File: src/rtl/alu_flag_stage.sv
// ALU flag stage: registers one ALU outcome for downstream writeback and
// owns the architectural carry/zero flags. Conditional instructions whose
// condition fails are still passed downstream (to keep ordering) but with
// writeback disabled, and they are counted in a saturating squash counter.
module alu_flag_stage (
  input  logic        clk,
  input  logic        rst,
  input  logic        in_valid,
  output logic        in_ready,
  input  logic [15:0] alu_result,
  input  logic        alu_carry,
  input  logic        alu_zero,
  input  logic [1:0]  in_cond,
  input  logic        in_set_c,
  input  logic        in_set_z,
  input  logic [2:0]  in_rd,
  input  logic        in_wb_en,
  input  logic        flush,
  output logic        out_valid,
  input  logic        out_ready,
  output logic [15:0] out_result,
  output logic [2:0]  out_rd,
  output logic        out_wb_en,
  output logic        c_flag,
  output logic        z_flag,
  output logic [7:0]  squash_cnt
);

  typedef enum logic {
    EMPTY = 1'b0,
    FULL  = 1'b1
  } state_t;

  state_t      state_q, state_d;
  logic [15:0] result_q, result_d;
  logic [2:0]  rd_q, rd_d;
  logic        wbEn_q, wbEn_d;
  logic        cFlag_q, cFlag_d;
  logic        zFlag_q, zFlag_d;
  logic [7:0]  squashCnt_q, squashCnt_d;

  logic        accept;
  logic        condPass;

  // The slot can take a new entry when it is empty or is being drained this
  // cycle; flush and reset both refuse the incoming instruction.
  assign in_ready = ((state_q == EMPTY) | out_ready) & ~flush & ~rst;
  assign accept   = in_valid & in_ready;

  // Condition check uses the flag registers as they stand before the edge,
  // so a dependent instruction sees the flags of the one accepted just before.
  always_comb begin
    condPass = 1'b1;
    case (in_cond)
      2'b10:   condPass = cFlag_q;
      2'b01:   condPass = zFlag_q;
      default: condPass = 1'b1;
    endcase
  end

  // Next-state logic: load entry on accept, update flags only for executed
  // instructions, count squashed ones, otherwise drain or drop on flush.
  always_comb begin
    state_d     = state_q;
    result_d    = result_q;
    rd_d        = rd_q;
    wbEn_d      = wbEn_q;
    cFlag_d     = cFlag_q;
    zFlag_d     = zFlag_q;
    squashCnt_d = squashCnt_q;

    if (accept) begin
      state_d  = FULL;
      result_d = alu_result;
      rd_d     = in_rd;
      if (condPass) begin
        wbEn_d = in_wb_en;
        if (in_set_c) cFlag_d = alu_carry;
        if (in_set_z) zFlag_d = alu_zero;
      end else begin
        wbEn_d = 1'b0;
        if (squashCnt_q != 8'hFF) squashCnt_d = squashCnt_q + 8'd1;
      end
    end else if (flush || ((state_q == FULL) && out_ready)) begin
      state_d = EMPTY;
    end
  end

  // State and datapath registers with synchronous reset clearing everything.
  always_ff @(posedge clk) begin
    if (rst) begin
      state_q     <= EMPTY;
      result_q    <= 16'h0000;
      rd_q        <= 3'd0;
      wbEn_q      <= 1'b0;
      cFlag_q     <= 1'b0;
      zFlag_q     <= 1'b0;
      squashCnt_q <= 8'd0;
    end else begin
      state_q     <= state_d;
      result_q    <= result_d;
      rd_q        <= rd_d;
      wbEn_q      <= wbEn_d;
      cFlag_q     <= cFlag_d;
      zFlag_q     <= zFlag_d;
      squashCnt_q <= squashCnt_d;
    end
  end

  assign out_valid  = (state_q == FULL);
  assign out_result = result_q;
  assign out_rd     = rd_q;
  assign out_wb_en  = wbEn_q;
  assign c_flag     = cFlag_q;
  assign z_flag     = zFlag_q;
  assign squash_cnt = squashCnt_q;

endmodule

File: config.mk
export PLATFORM = ihp-sg13g2
export DESIGN_NAME = alu_flag_stage
export DESIGN_NICKNAME = d
export VERILOG_FILES = /design/src/rtl/alu_flag_stage.sv
export SDC_FILE = /design/constraint.sdc
export NUM_CORES = 1
export LEC_CHECK = 0
export BUFFER_PORTS_ARGS = -buffer_cell sg13g2_buf_2
export CORE_UTILIZATION = 53
export DETAILED_ROUTE_END_ITERATION = 8
export PLACE_DENSITY_LB_ADDON = 0.08
export SLEW_MARGIN = 20
export SYNTH_ARGS = -nofsm -noshare
export SYNTH_HDL_FRONTEND = slang
export SYNTH_SLANG_ARGS = --single-unit
File: constraint.sdc
create_clock -name clk -period 1.9 [get_ports clk]
set_input_delay 0.285 -clock clk [delete_from_list [all_inputs] [get_ports clk]]
set_output_delay 0.285 -clock clk [all_outputs]
set_load 0.005 [all_outputs]
==> results of run 1 <==
## state kept, by name, summed over array words and instances, names as in the netlist
signal,flops
c_flag,1
out_rd,3
z_flag,1
out_result,16
squash_cnt,8
out_wb_en,1
out_valid,1
## cell usage after synthesis, types with 2 or more instances
master,number
nand4_1,5
dfrbpq_1,31
nor2b_1,6
nor2_1,10
buf_2,4
a21oi_1,23
nand2_1,40
nand3_1,7
inv_1,9
buf_1,5
mux2_1,6
a221oi_1,4
and4_1,2
## power groups by stage
stage | sequential (uW) | clock [uW] | combinational (uW)
CTS | 909 | 330 | 84.4
global placement | 918 | 0 | 81.5
finish | 909 | 322 | 85.7
detailed placement | 918 | 0 | 84.2
global route | 909 | 360 | 95.6
floorplan | 918 | 0 | 38.8
## kinds of logic after synthesis
family                 Yosys count  share of synthesized area
buffers and inverters           18                     0.0450
AOI/OAI and AO/OA               28                      0.103
muxes                            6                     0.0403
and+or+nand+nor                 78                      0.247
DFF                             31                      0.563
other                            1                    0.00269
## how the worst min path moves through the flow
stage	start	slack, ns	cells after the start	to
floorplan	out_wb_en	0.28	2	out_wb_en
global placement	out_rd[0]	0.28	2	out_rd[0]
detailed placement	out_result[2]	0.29	2	out_result[2]
CTS	alu_result[2]	0.23	3	out_result[2]
global route	alu_result[13]	0.23	3	out_result[13]
finish	alu_result[2]	0.24	3	out_result[2]
## metrics by stage
step	std cells	cell area [um2]	util	hold slack (ns)	worst slack (ns)
6_report	265	3620	0.750	0.241	0.701
3_3_place_gp	255	3490	0.721	0.284	0.573
4_1_cts	265	3620	0.750	0.233	0.674
2_1_floorplan	192	2920	-	0.281	0.936
5_1_grt	265	3620	0.750	0.231	0.519
3_5_place_dp	255	3490	0.721	0.291	0.508
## layer usage
layer,GRT usage,vias up,wire (um)
Metal4,0.00174,0,210
Metal1,-,748,-
Metal2,0.185,607,2880
Metal3,0.114,41,2550
Metal5,0,-,0
## layout make-up
cell class	count	share of cell area
inverters	9	0.0135
repair buffers	72	0.177
flip-flops and latches	31	0.419
multi-input cells	112	0.290
clock inverters	1	0.00150
clock buffers	9	0.0361
tie cells	31	0.0621
## critical path: stages, from the launching register on
cell	delay (ns)
dfrbpq_1	0.18
nor2b_2	0.10
nor4_2	0.25
buf_1	0.23
nand4_1	0.14
a221oi_1	0.16
==> flow_summary_export.csv, run 1 <==
group,metric,value,unit
detailed_routing,drt_iter0_drc,75,
setup_path,timing.rr.start,"out_valid",
timing,fin_crit,1.20,ns
setup_path,crit_path_end_kind,"register",
worst_hold_path,hold_path_class,"input port to register",
placement,place.gp.congestion,0.502,
setup_path,r2r_slack,0.70,ns
final_layout,layout.nets,297,
setup_path,worstPathArrival,1.27,ns
logic_synthesis,synth_top_area_frac,0.563,
detailed_routing,routed_via_density,5.27,
logic_synthesis,avgSynthCellArea,16.7,um2
detailed_routing,first_pass_iters,4,
clock_tree,insertion_delay,0.21,ns
timing,slew_headroom,0.878,
logic_synthesis,netlist_area,0.00270,mm2
power,pwr-share-comb,0.065,
timing,worstMarginPinSlew,0.307,ns
setup_path,worst-r2r-cell-count,5,
placement,port_buffers,62,
die,start_util,0.559,
timing,fin_skew,0.00344,ns
power,fin_total_pwr,1320,uW
final_layout,seq_area,0.00152,mm2
placement,dp_hpwl,4.62,mm
timing,setup_violations,0,
die,rows,18,
clock_tree,cts_buffers,9,
timing,fin_setup_tns,0,ns
detailed_routing,wl_per_cell,21.3,um
die,io_pins,63,
grt,grt_pass1_vias,1432,
setup_path,r2r-end,"squash_cnt[5]",
timing,hold_viol_final,0,
setup_path,crit_path_max_fanout,8,
clock_tree,cts-resized-gates,0,
final_layout,most-common-layout-cells,"buf_2, nand2_1, dfrbpq_1, tiehi, a21oi_1",
grt,grt_use_total,0.0730,
logic_synthesis,synth_top_cell_by_area,"dfrbpq_1",
clock_tree,cts_hold_buf,0,
setup_path,critPathKind,"register to register",
final_layout,layout_commonest_cell,"buf_2",
status,outcome,"finished clean",
power,p_sw,200,uW
setup_path,worst_setup_path_start_kind,"register",
detailed_routing,ant_nets,0,
timing,rsz0062_at_grt,"false",
power,clkPwrFrac,0.245,
clock_tree,root_buffer,"buf_4",
flow_run,maxCapViolCount,0,
grt,antenna_found_initial,0,
logic_synthesis,syn_inst,162,
final_layout,n_antenna_cell,0,
power,swShare,0.152,
grt,grt_start_max_net_pins,9,
final_layout,drive_above_1_share,0.279,
clock_tree,clock_tree.buffer_depth,2,
power,intPower,1120,uW
detailed_routing,drc,0,
logic_synthesis,ys.flop_type,"dfrbpq_1",
clock_tree,ctsHtreeMaxLevel,3,
setup_path,crit_end,"squash_cnt[5]",
timing,drv_slew,0,
power,sequentialPowerShare,0.690,
timing,drv_fanout,0,
logic_synthesis,synth.distinct_cells,23,
die,die_h,106,um
grt,grt_pass1_wl,8.88,mm
setup_path,crit_path_start,"out_valid",
power,leakage,0.0927,uW
die,die_x,106,um
timing,fmax,834,MHz
clock_tree,clock_sinks,31,
clock_tree,cts_tree,"built",
detailed_routing,dr_total_vias,1396,
setup_path,required,1.97,ns
final_layout,multi_input_area,0.00105,mm2
die,n_tap_cell,0,
die,coreArea,0.00483,mm2
power,vdd_drop_max,7.93,mV
logic_synthesis,yosysSeqAreaShare,0.563,
clock_tree,cts.clk_slew.worst_paths,0.04,ns
logic_synthesis,yosys-top-cells-area,"dfrbpq_1, nand2_1, a21oi_1",
power,power_density,363,mW/mm2
detailed_routing,drt_wl_total,5.64,mm
clock_tree,postCtsSetupBuffers,0,
die,dieArea,0.0113,mm2
final_layout,area_growth,34.2,%
logic_synthesis,ys_warn_count,1,
final_layout,fillers,227,
timing,post-route-period-util,0.631,
grt,grt_overflow_total,0,
logic_synthesis,synth-seq-cells,31,
Note: power is estimated with default switching activity, not from simulation.
==> run 2, diff against run 1 <==
--- a/config.mk
+++ b/config.mk
@@ -5,8 +5,9 @@
 export SDC_FILE = /design/constraint.sdc
 export NUM_CORES = 1
 export LEC_CHECK = 0
+export ABC_AREA = 1
 export BUFFER_PORTS_ARGS = -buffer_cell sg13g2_buf_2
-export CORE_UTILIZATION = 53
+export CORE_UTILIZATION = 45
 export DETAILED_ROUTE_END_ITERATION = 8
 export PLACE_DENSITY_LB_ADDON = 0.08
 export SLEW_MARGIN = 20
==> constraint.sdc (replaced) <==
create_clock -name clk -period 1 [get_ports clk]
set_input_delay 0.15 -clock clk [delete_from_list [all_inputs] [get_ports clk]]
set_output_delay 0.15 -clock clk [all_outputs]
set_load 0.005 [all_outputs]
==> run 2 against run 1 <==
  * The run now ends with setup timing unresolved
  * Critical path depth grew 2
  * Clock skew fell by 0.00055 ns
  * Total power is 93% higher
  * Clock-buffer cell count stayed put
  * Final cell count is 8.7% higher
  * Wire length shrank 2.5%
  * Register-to-register slack worse by 0.73 ns
  * Worst setup slack got worse by 0.73 ns
  * Fmax is 17% higher
  * Die area rose by 12%
  * First-iteration DRC count shrank 32%
  * Critical path type unchanged
  * Largest cell class unchanged
  * Largest power group unchanged
  * Highest routed layer unchanged
==> flow_summary_export.csv, run 2 <==
group,metric,value,unit
worst_hold_path,hp-start,"alu_result[15]",
timing,setup_ws,-0.0247,ns
timing,drv_slew,0,
logic_synthesis,synth_xor_area_frac,0.0161,
logic_synthesis,ys_warn_count,1,
power,clkPwrFrac,0.241,
setup_path,cp_top_family,"simple AND/OR/NAND/NOR gates",
detailed_routing,drc,0,
clock_tree,cts_buffers,9,
grt,antenna_found_initial,0,
logic_synthesis,synth_comb_area_leader,"compound AO/OA/AOI/OAI gates",
final_layout,area_growth,40.2,%
timing,setup_violations,6,
setup_path,crit_path_max_incr_delay,0.19,ns
power,p_sw,390,uW
clock_tree,clock_sinks,31,
detailed_routing,ant_nets,0,
setup_path,cp_num_buf_inv,2,
logic_synthesis,syn_inst,170,
logic_synthesis,synth_top_area_frac,0.561,
setup_path,crit_top_cell,"nor3_2",
clock_tree,clock_tree.buffer_depth,2,
clock_tree,cts_tree,"built",
detailed_routing,wl_per_cell,19.1,um
timing,hold_slack,0.0944,ns
setup_path,worstPathArrival,1.12,ns
logic_synthesis,synth.most_common_cell,"inv_1",
power,pwr-share-comb,0.074,
timing,hold_viol_final,0,
detailed_routing,dr_total_vias,1334,
logic_synthesis,yosys-top-cells-area,"dfrbpq_1, a21oi_1, o21ai_1",
die,rows,20,
placement,post_dp_cell_area,0.00358,mm2
logic_synthesis,ys.flop_type,"dfrbpq_1",
power,swShare,0.153,
logic_synthesis,synth_common_cells,"inv_1, dfrbpq_1, a21oi_1",
status,outcome,"complete, but fails checks",
logic_synthesis,synth-seq-cells,31,
final_layout,drive_above_1_share,0.340,
setup_path,r2r-end,"squash_cnt[0]",
die,die_h,113,um
placement,port_buffers,62,
detailed_routing,routed_via_density,4.63,
setup_path,crit_path_end_kind,"register",
clock_tree,insertion_delay,0.22,ns
final_layout,n_antenna_cell,0,
grt,grt_pass1_wl,8.43,mm
worst_hold_path,worstHoldPathCells,3,
die,n_tap_cell,0,
logic_synthesis,avgSynthCellArea,15.9,um2
setup_path,worst_setup_path_start_kind,"register",
placement,dp_hpwl,4.44,mm
setup_path,timing.rr.start,"squash_cnt[2]",
power,leakage,0.143,uW
clock_tree,cts.clk_slew.worst_paths,0.04,ns
setup_path,crit_path_max_fanout,7,
logic_synthesis,synth_top_cell_by_area,"dfrbpq_1",
timing,rsz0062_at_grt,"true",
setup_path,cpMaxStageDelayCell,"dfrbpq_1",
die,coreArea,0.00581,mm2
power,intPower,2160,uW
final_layout,fin_util,0.653,
timing,worstMarginPinSlew,0.168,ns
timing,fin_crit,1.02,ns
grt,grt_start_max_net_pins,9,
power,fin_total_pwr,2550,uW
flow_run,maxCapViolCount,0,
die,start_util,0.466,
final_layout,layout_commonest_cell,"buf_2",
setup_path,worstPathCellList,"nand3_1 > nor3_2 > nand4_1 > buf_2 > buf_1 > a21oi_2 > nor3_2",
placement,place.gp.congestion,0.511,
setup_path,critPathKind,"register to register",
die,dieArea,0.0127,mm2
logic_synthesis,synth_mux_area_frac,0,
logic_synthesis,netlist_area,0.00271,mm2
detailed_routing,drt_iter0_drc,51,
grt,grt_overflow_total,0,
grt,grt_pass1_vias,1349,
final_layout,fillers,321,
power,vdd_drop_max,3.51,mV
timing,post-route-period-util,1.02,
detailed_routing,drt_wl_total,5.50,mm
logic_synthesis,synth-compound-area-share,0.178,
die,die_x,113,um
clock_tree,ctsHtreeMaxLevel,3,
final_layout,largest_register_ffs,16,
power,power_density,671,mW/mm2
final_layout,final_cell_area,0.00379,mm2
final_layout,most-common-layout-cells,"buf_2, inv_1, dfrbpq_1, tiehi, a21oi_1",
logic_synthesis,yosysSeqAreaShare,0.561,
detailed_routing,first_pass_iters,4,
status,violations,"setup timing",
timing,fin_skew,0.00289,ns
worst_hold_path,hold_path_class,"input port to register",
logic_synthesis,synthSimpleGateAreaFrac,0.125,
setup_path,required,1.10,ns
final_layout,layout.nets,320,
worst_hold_path,hold_end,"out_result[15]",
power,sequentialPowerShare,0.685,
grt,grt_use_total,0.0629,
clock_tree,root_buffer,"buf_4",
logic_synthesis,synth.distinct_cells,26,
timing,drv_fanout,0,
die,io_pins,63,
timing,slew_headroom,0.933,
timing,fin_setup_tns,-0.0679,ns
setup_path,worst-r2r-cell-count,7,
timing,fmax,976,MHz
setup_path,r2r_slack,-0.02,ns
## run 2: changes by cell type after synthesis, sizes merged, moves of 3 or more
cell    change
o21ai      +23
nand4       -4
nor2b       -3
a21oi       +6
nand2      -28
xnor2       +3
a221oi      -4
mux2        -6
inv        +26
## run 2: power by group through the flow
stage / clock, uW / combinational [uW] / sequential (uW)
floorplan: 0 / 85.1 / 1760
global placement: 0 / 176 / 1760
detailed placement: 0 / 181 / 1760
CTS: 633 / 182 / 1740
global route: 692 / 209 / 1750
finish: 615 / 188 / 1740
## run 2: worst min-delay path, stage by stage
cell	delay, ns
buf_2	0.06
inv_1	0.03
a21oi_1	0.05
## run 2: worst max-delay path by stage
stage / startpoint / to / slack (ns) / depth (start not counted)
global placement: in_cond[0] / squash_cnt[6] / 0.01 / 9
global route: squash_cnt[2] / squash_cnt[6] / -0.10 / 7
CTS: squash_cnt[0] / squash_cnt[3] / 0.001 / 7
finish: squash_cnt[2] / squash_cnt[0] / -0.02 / 7
floorplan: squash_cnt[2] / squash_cnt[0] / 0.04 / 7
detailed placement: flush / out_result[1] / -0.01 / 7
## run 2: timing repair
action	in CTS	in global routing
setup buffers	1	3
endpoints found under the setup margin	2	22
gates resized for setup	0	15
hold endpoints to repair	0	0
hold buffers	0	0
pin swaps	1	3
## run 2: metrics by stage
step	instances	setup slack, ns
floorplan	200	0.0396
global placement	274	0.0146
detailed placement	274	-0.0136
CTS	285	0.00115
global route	288	-0.101
finish	288	-0.0247
## run 2: kinds of logic (layout without fill, tap and decap cells)
| group | after synthesis | after routing |
|---|---|---|
| AO/OA/AOI/OAI | 53 | 53 |
| buffers and inverters | 44 | 132 |
| AND/OR/NAND/NOR | 38 | 38 |
| flip-flops | 31 | 31 |
| XOR/XNOR | 3 | 3 |
| other | 1 | 31 |
## run 2: cell type report
class	instances	area [um2]	share of cell area
tie	31	225	0.0593
inverter	35	198	0.0521
timing repair buffer	87	811	0.214
sequential	31	1520	0.400
clock inverter	1	5.44	0.00143
clock buffer	9	131	0.0344
multi-input combinational	94	905	0.239
## run 2: routing by layer
metal / GRT usage / wire length, um / vias to the layer above
Metal1: - / - / 776
Metal2: 0.170 / 3280 / 550
Metal3: 0.0916 / 2210 / 8
Metal4: 0 / 19 / 0
Metal5: 0 / 0 / -
==> run 3, diff against run 2 <==
--- a/config.mk
+++ b/config.mk
@@ -7,7 +7,8 @@
 export LEC_CHECK = 0
 export ABC_AREA = 1
 export BUFFER_PORTS_ARGS = -buffer_cell sg13g2_buf_2
-export CORE_UTILIZATION = 45
+export CORE_UTILIZATION = 46
+export CTS_BUF_LIST = sg13g2_buf_8
 export DETAILED_ROUTE_END_ITERATION = 8
 export PLACE_DENSITY_LB_ADDON = 0.08
 export SLEW_MARGIN = 20
==> run 3 against run 2 <==
  * The flow still finishes with violations (setup timing)
  * Worst setup slack improved by 0.0052 ns
  * Sequential share of layout area fell by 1.0 points
  * Final cell count rose by 0.35%
  * Clock-buffer cell count did not move
  * Worst hold slack improved by 0.054 ns
  * Core utilization rose by 5.7 points
  * Largest power group unchanged
==> flow_summary_export.csv, run 3 (same netlist as run 2, synthesis figures left out) <==
group,metric,value,unit
final_layout,layout.nets,321,
detailed_routing,first_pass_iters,4,
power,intPower,2490,uW
status,violations,"setup timing",
timing,slew_headroom,0.935,
final_layout,fillers,282,
final_layout,area_growth,43.9,%
grt,grt_pass1_vias,1391,
power,power_density,753,mW/mm2
placement,port_buffers,62,
clock_tree,cts.clk_slew.worst_paths,0.03,ns
clock_tree,ctsHtreeMaxLevel,3,
detailed_routing,drt_wl_total,5.49,mm
setup_path,critPathKind,"register to register",
clock_tree,cts_tree,"built",
detailed_routing,routed_via_density,4.62,
die,io_pins,63,
setup_path,crit_path_max_fanout,8,
setup_path,cpMaxStageDelayCell,"dfrbpq_1",
final_layout,layout_commonest_cell,"buf_2",
clock_tree,clock_tree.buffer_depth,2,
grt,grt_use_total,0.0609,
timing,drv_fanout,0,
clock_tree,root_buffer,"buf_8",
final_layout,n_antenna_cell,0,
die,start_util,0.494,
detailed_routing,dr_total_vias,1334,
setup_path,required,1.03,ns
power,clkPwrFrac,0.340,
setup_path,worstPathArrival,1.05,ns
setup_path,crit_path_max_incr_delay,0.18,ns
timing,fmax,981,MHz
setup_path,r2r_slack,-0.02,ns
timing,setup_ws,-0.0195,ns
final_layout,seq_area,0.00152,mm2
final_layout,most-common-layout-cells,"buf_2, inv_1, dfrbpq_1, tiehi, a21oi_1",
final_layout,fin_util,0.710,
clock_tree,cts_buffers,9,
timing,fin_skew,0.00128,ns
timing,hold_viol_final,0,
final_layout,drive_above_1_share,0.360,
clock_tree,insertion_delay,0.16,ns
timing,drv_slew,0,
detailed_routing,wl_per_cell,19.0,um
setup_path,worstPathCellList,"nand3_1 > nor3_2 > nand4_1 > buf_4 > nand2_2 > nand2_2 > a21oi_1",
placement,dp_hpwl,4.26,mm
detailed_routing,ant_nets,0,
flow_run,maxCapViolCount,0,
placement,place.gp.congestion,0.523,
die,dieArea,0.0125,mm2
die,rows,19,
detailed_routing,drc,0,
power,vdd_drop_max,8.41,mV
worst_hold_path,hold_path_class,"input port to register",
grt,antenna_found_initial,0,
die,die_h,112,um
power,swShare,0.151,
status,outcome,"complete, but fails checks",
setup_path,worst_setup_path_start_kind,"register",
timing,setup_violations,2,
die,n_tap_cell,0,
die,coreArea,0.00548,mm2
power,pwr-share-comb,0.063,
clock_tree,clock_sinks,31,
final_layout,largest_register_ffs,16,
power,sequentialPowerShare,0.596,
grt,grt_start_max_net_pins,9,
placement,post_dp_cell_area,0.00357,mm2
grt,grt_pass1_wl,8.28,mm
setup_path,crit_path_end_kind,"register",
timing,fin_crit,1.02,ns
timing,worstMarginPinSlew,0.162,ns
setup_path,crit_top_cell,"nand2_2",
final_layout,final_cell_area,0.00389,mm2
timing,post-route-period-util,1.02,
grt,grt_overflow_total,0,
final_layout,multi_input_area,927,um2
placement,pre_cts_slack,-0.00901,ns
power,fin_total_pwr,2930,uW
timing,rsz0062_at_grt,"true",
power,leakage,0.122,uW
detailed_routing,drt_iter0_drc,52,
timing,hold_slack,0.148,ns
power,p_sw,443,uW
die,die_x,112,um
## run 3: changes by cell type in the layout (fill, tap and decap cells not counted)
cell	delta
buf_8	+7
nand2_1	-4
buf_4	-6
nand2_2	+4
nor2b_2	-1
a21oi_2	+2
a21oi_1	-2
nor2b_1	+1
## run 3: power by group through the flow
stage	Sequential, uW	Clock [uW]	Combinational, uW
6_report	1750	997	186
5_1_grt	1750	1070	208
4_1_cts	1750	1020	179
3_5_place_dp	1760	0	178
3_3_place_gp	1760	0	175
2_1_floorplan	1760	0	85.1
## run 3: what timing repair did
| item | 4_1_cts | 5_1_grt |
|---|---|---|
| endpoints found under the setup margin | 0 | 18 |
| hold buffers | 0 | 0 |
| resized for setup | 0 | 22 |
| setup buffers | 0 | 3 |
| hold endpoints to repair | 0 | 0 |
## run 3: path summary, 6_finish.rpt
kind / startpoint / to / cells past startpoint
max: squash_cnt[2] / squash_cnt[4] / 7
min: alu_result[6] / out_result[6] / 3
max reg2reg: squash_cnt[2] / squash_cnt[4] / 7
min reg2reg: squash_cnt[7] / squash_cnt[7] / 2
## run 3: stage by stage
step,TNS (ns),instances
floorplan,0,200
global placement,0,276
detailed placement,-0.00901,276
CTS,0,286
global route,-0.319,289
finish,-0.0286,289
## run 3: layer usage
layer | wire length, um | vias to the layer above | track usage | share of wire
Metal1 | - | 774 | - | -
Metal2 | 3220 | 549 | 0.159 | 0.59
Metal3 | 2220 | 11 | 0.0928 | 0.40
Metal4 | 48 | 0 | 0 | 0.0088
Metal5 | 0 | - | 0 | 0
## run 3: cell type report
cell class / count / area share
Clock buffer: 9 / 0.0545
Clock inverter: 1 / 0.00140
Inverter: 35 / 0.0508
Multi-Input combinational cell: 94 / 0.238
Sequential cell: 31 / 0.390
Tie cell: 31 / 0.0578
Timing Repair Buffer: 88 / 0.207
## run 3: critical path: cells and delay by family, from the launching register on
kind            cells  cell delay [ns]
compound gates      1             0.08
buf+inv             1             0.13
flops               1             0.18
simple gates        5             0.49
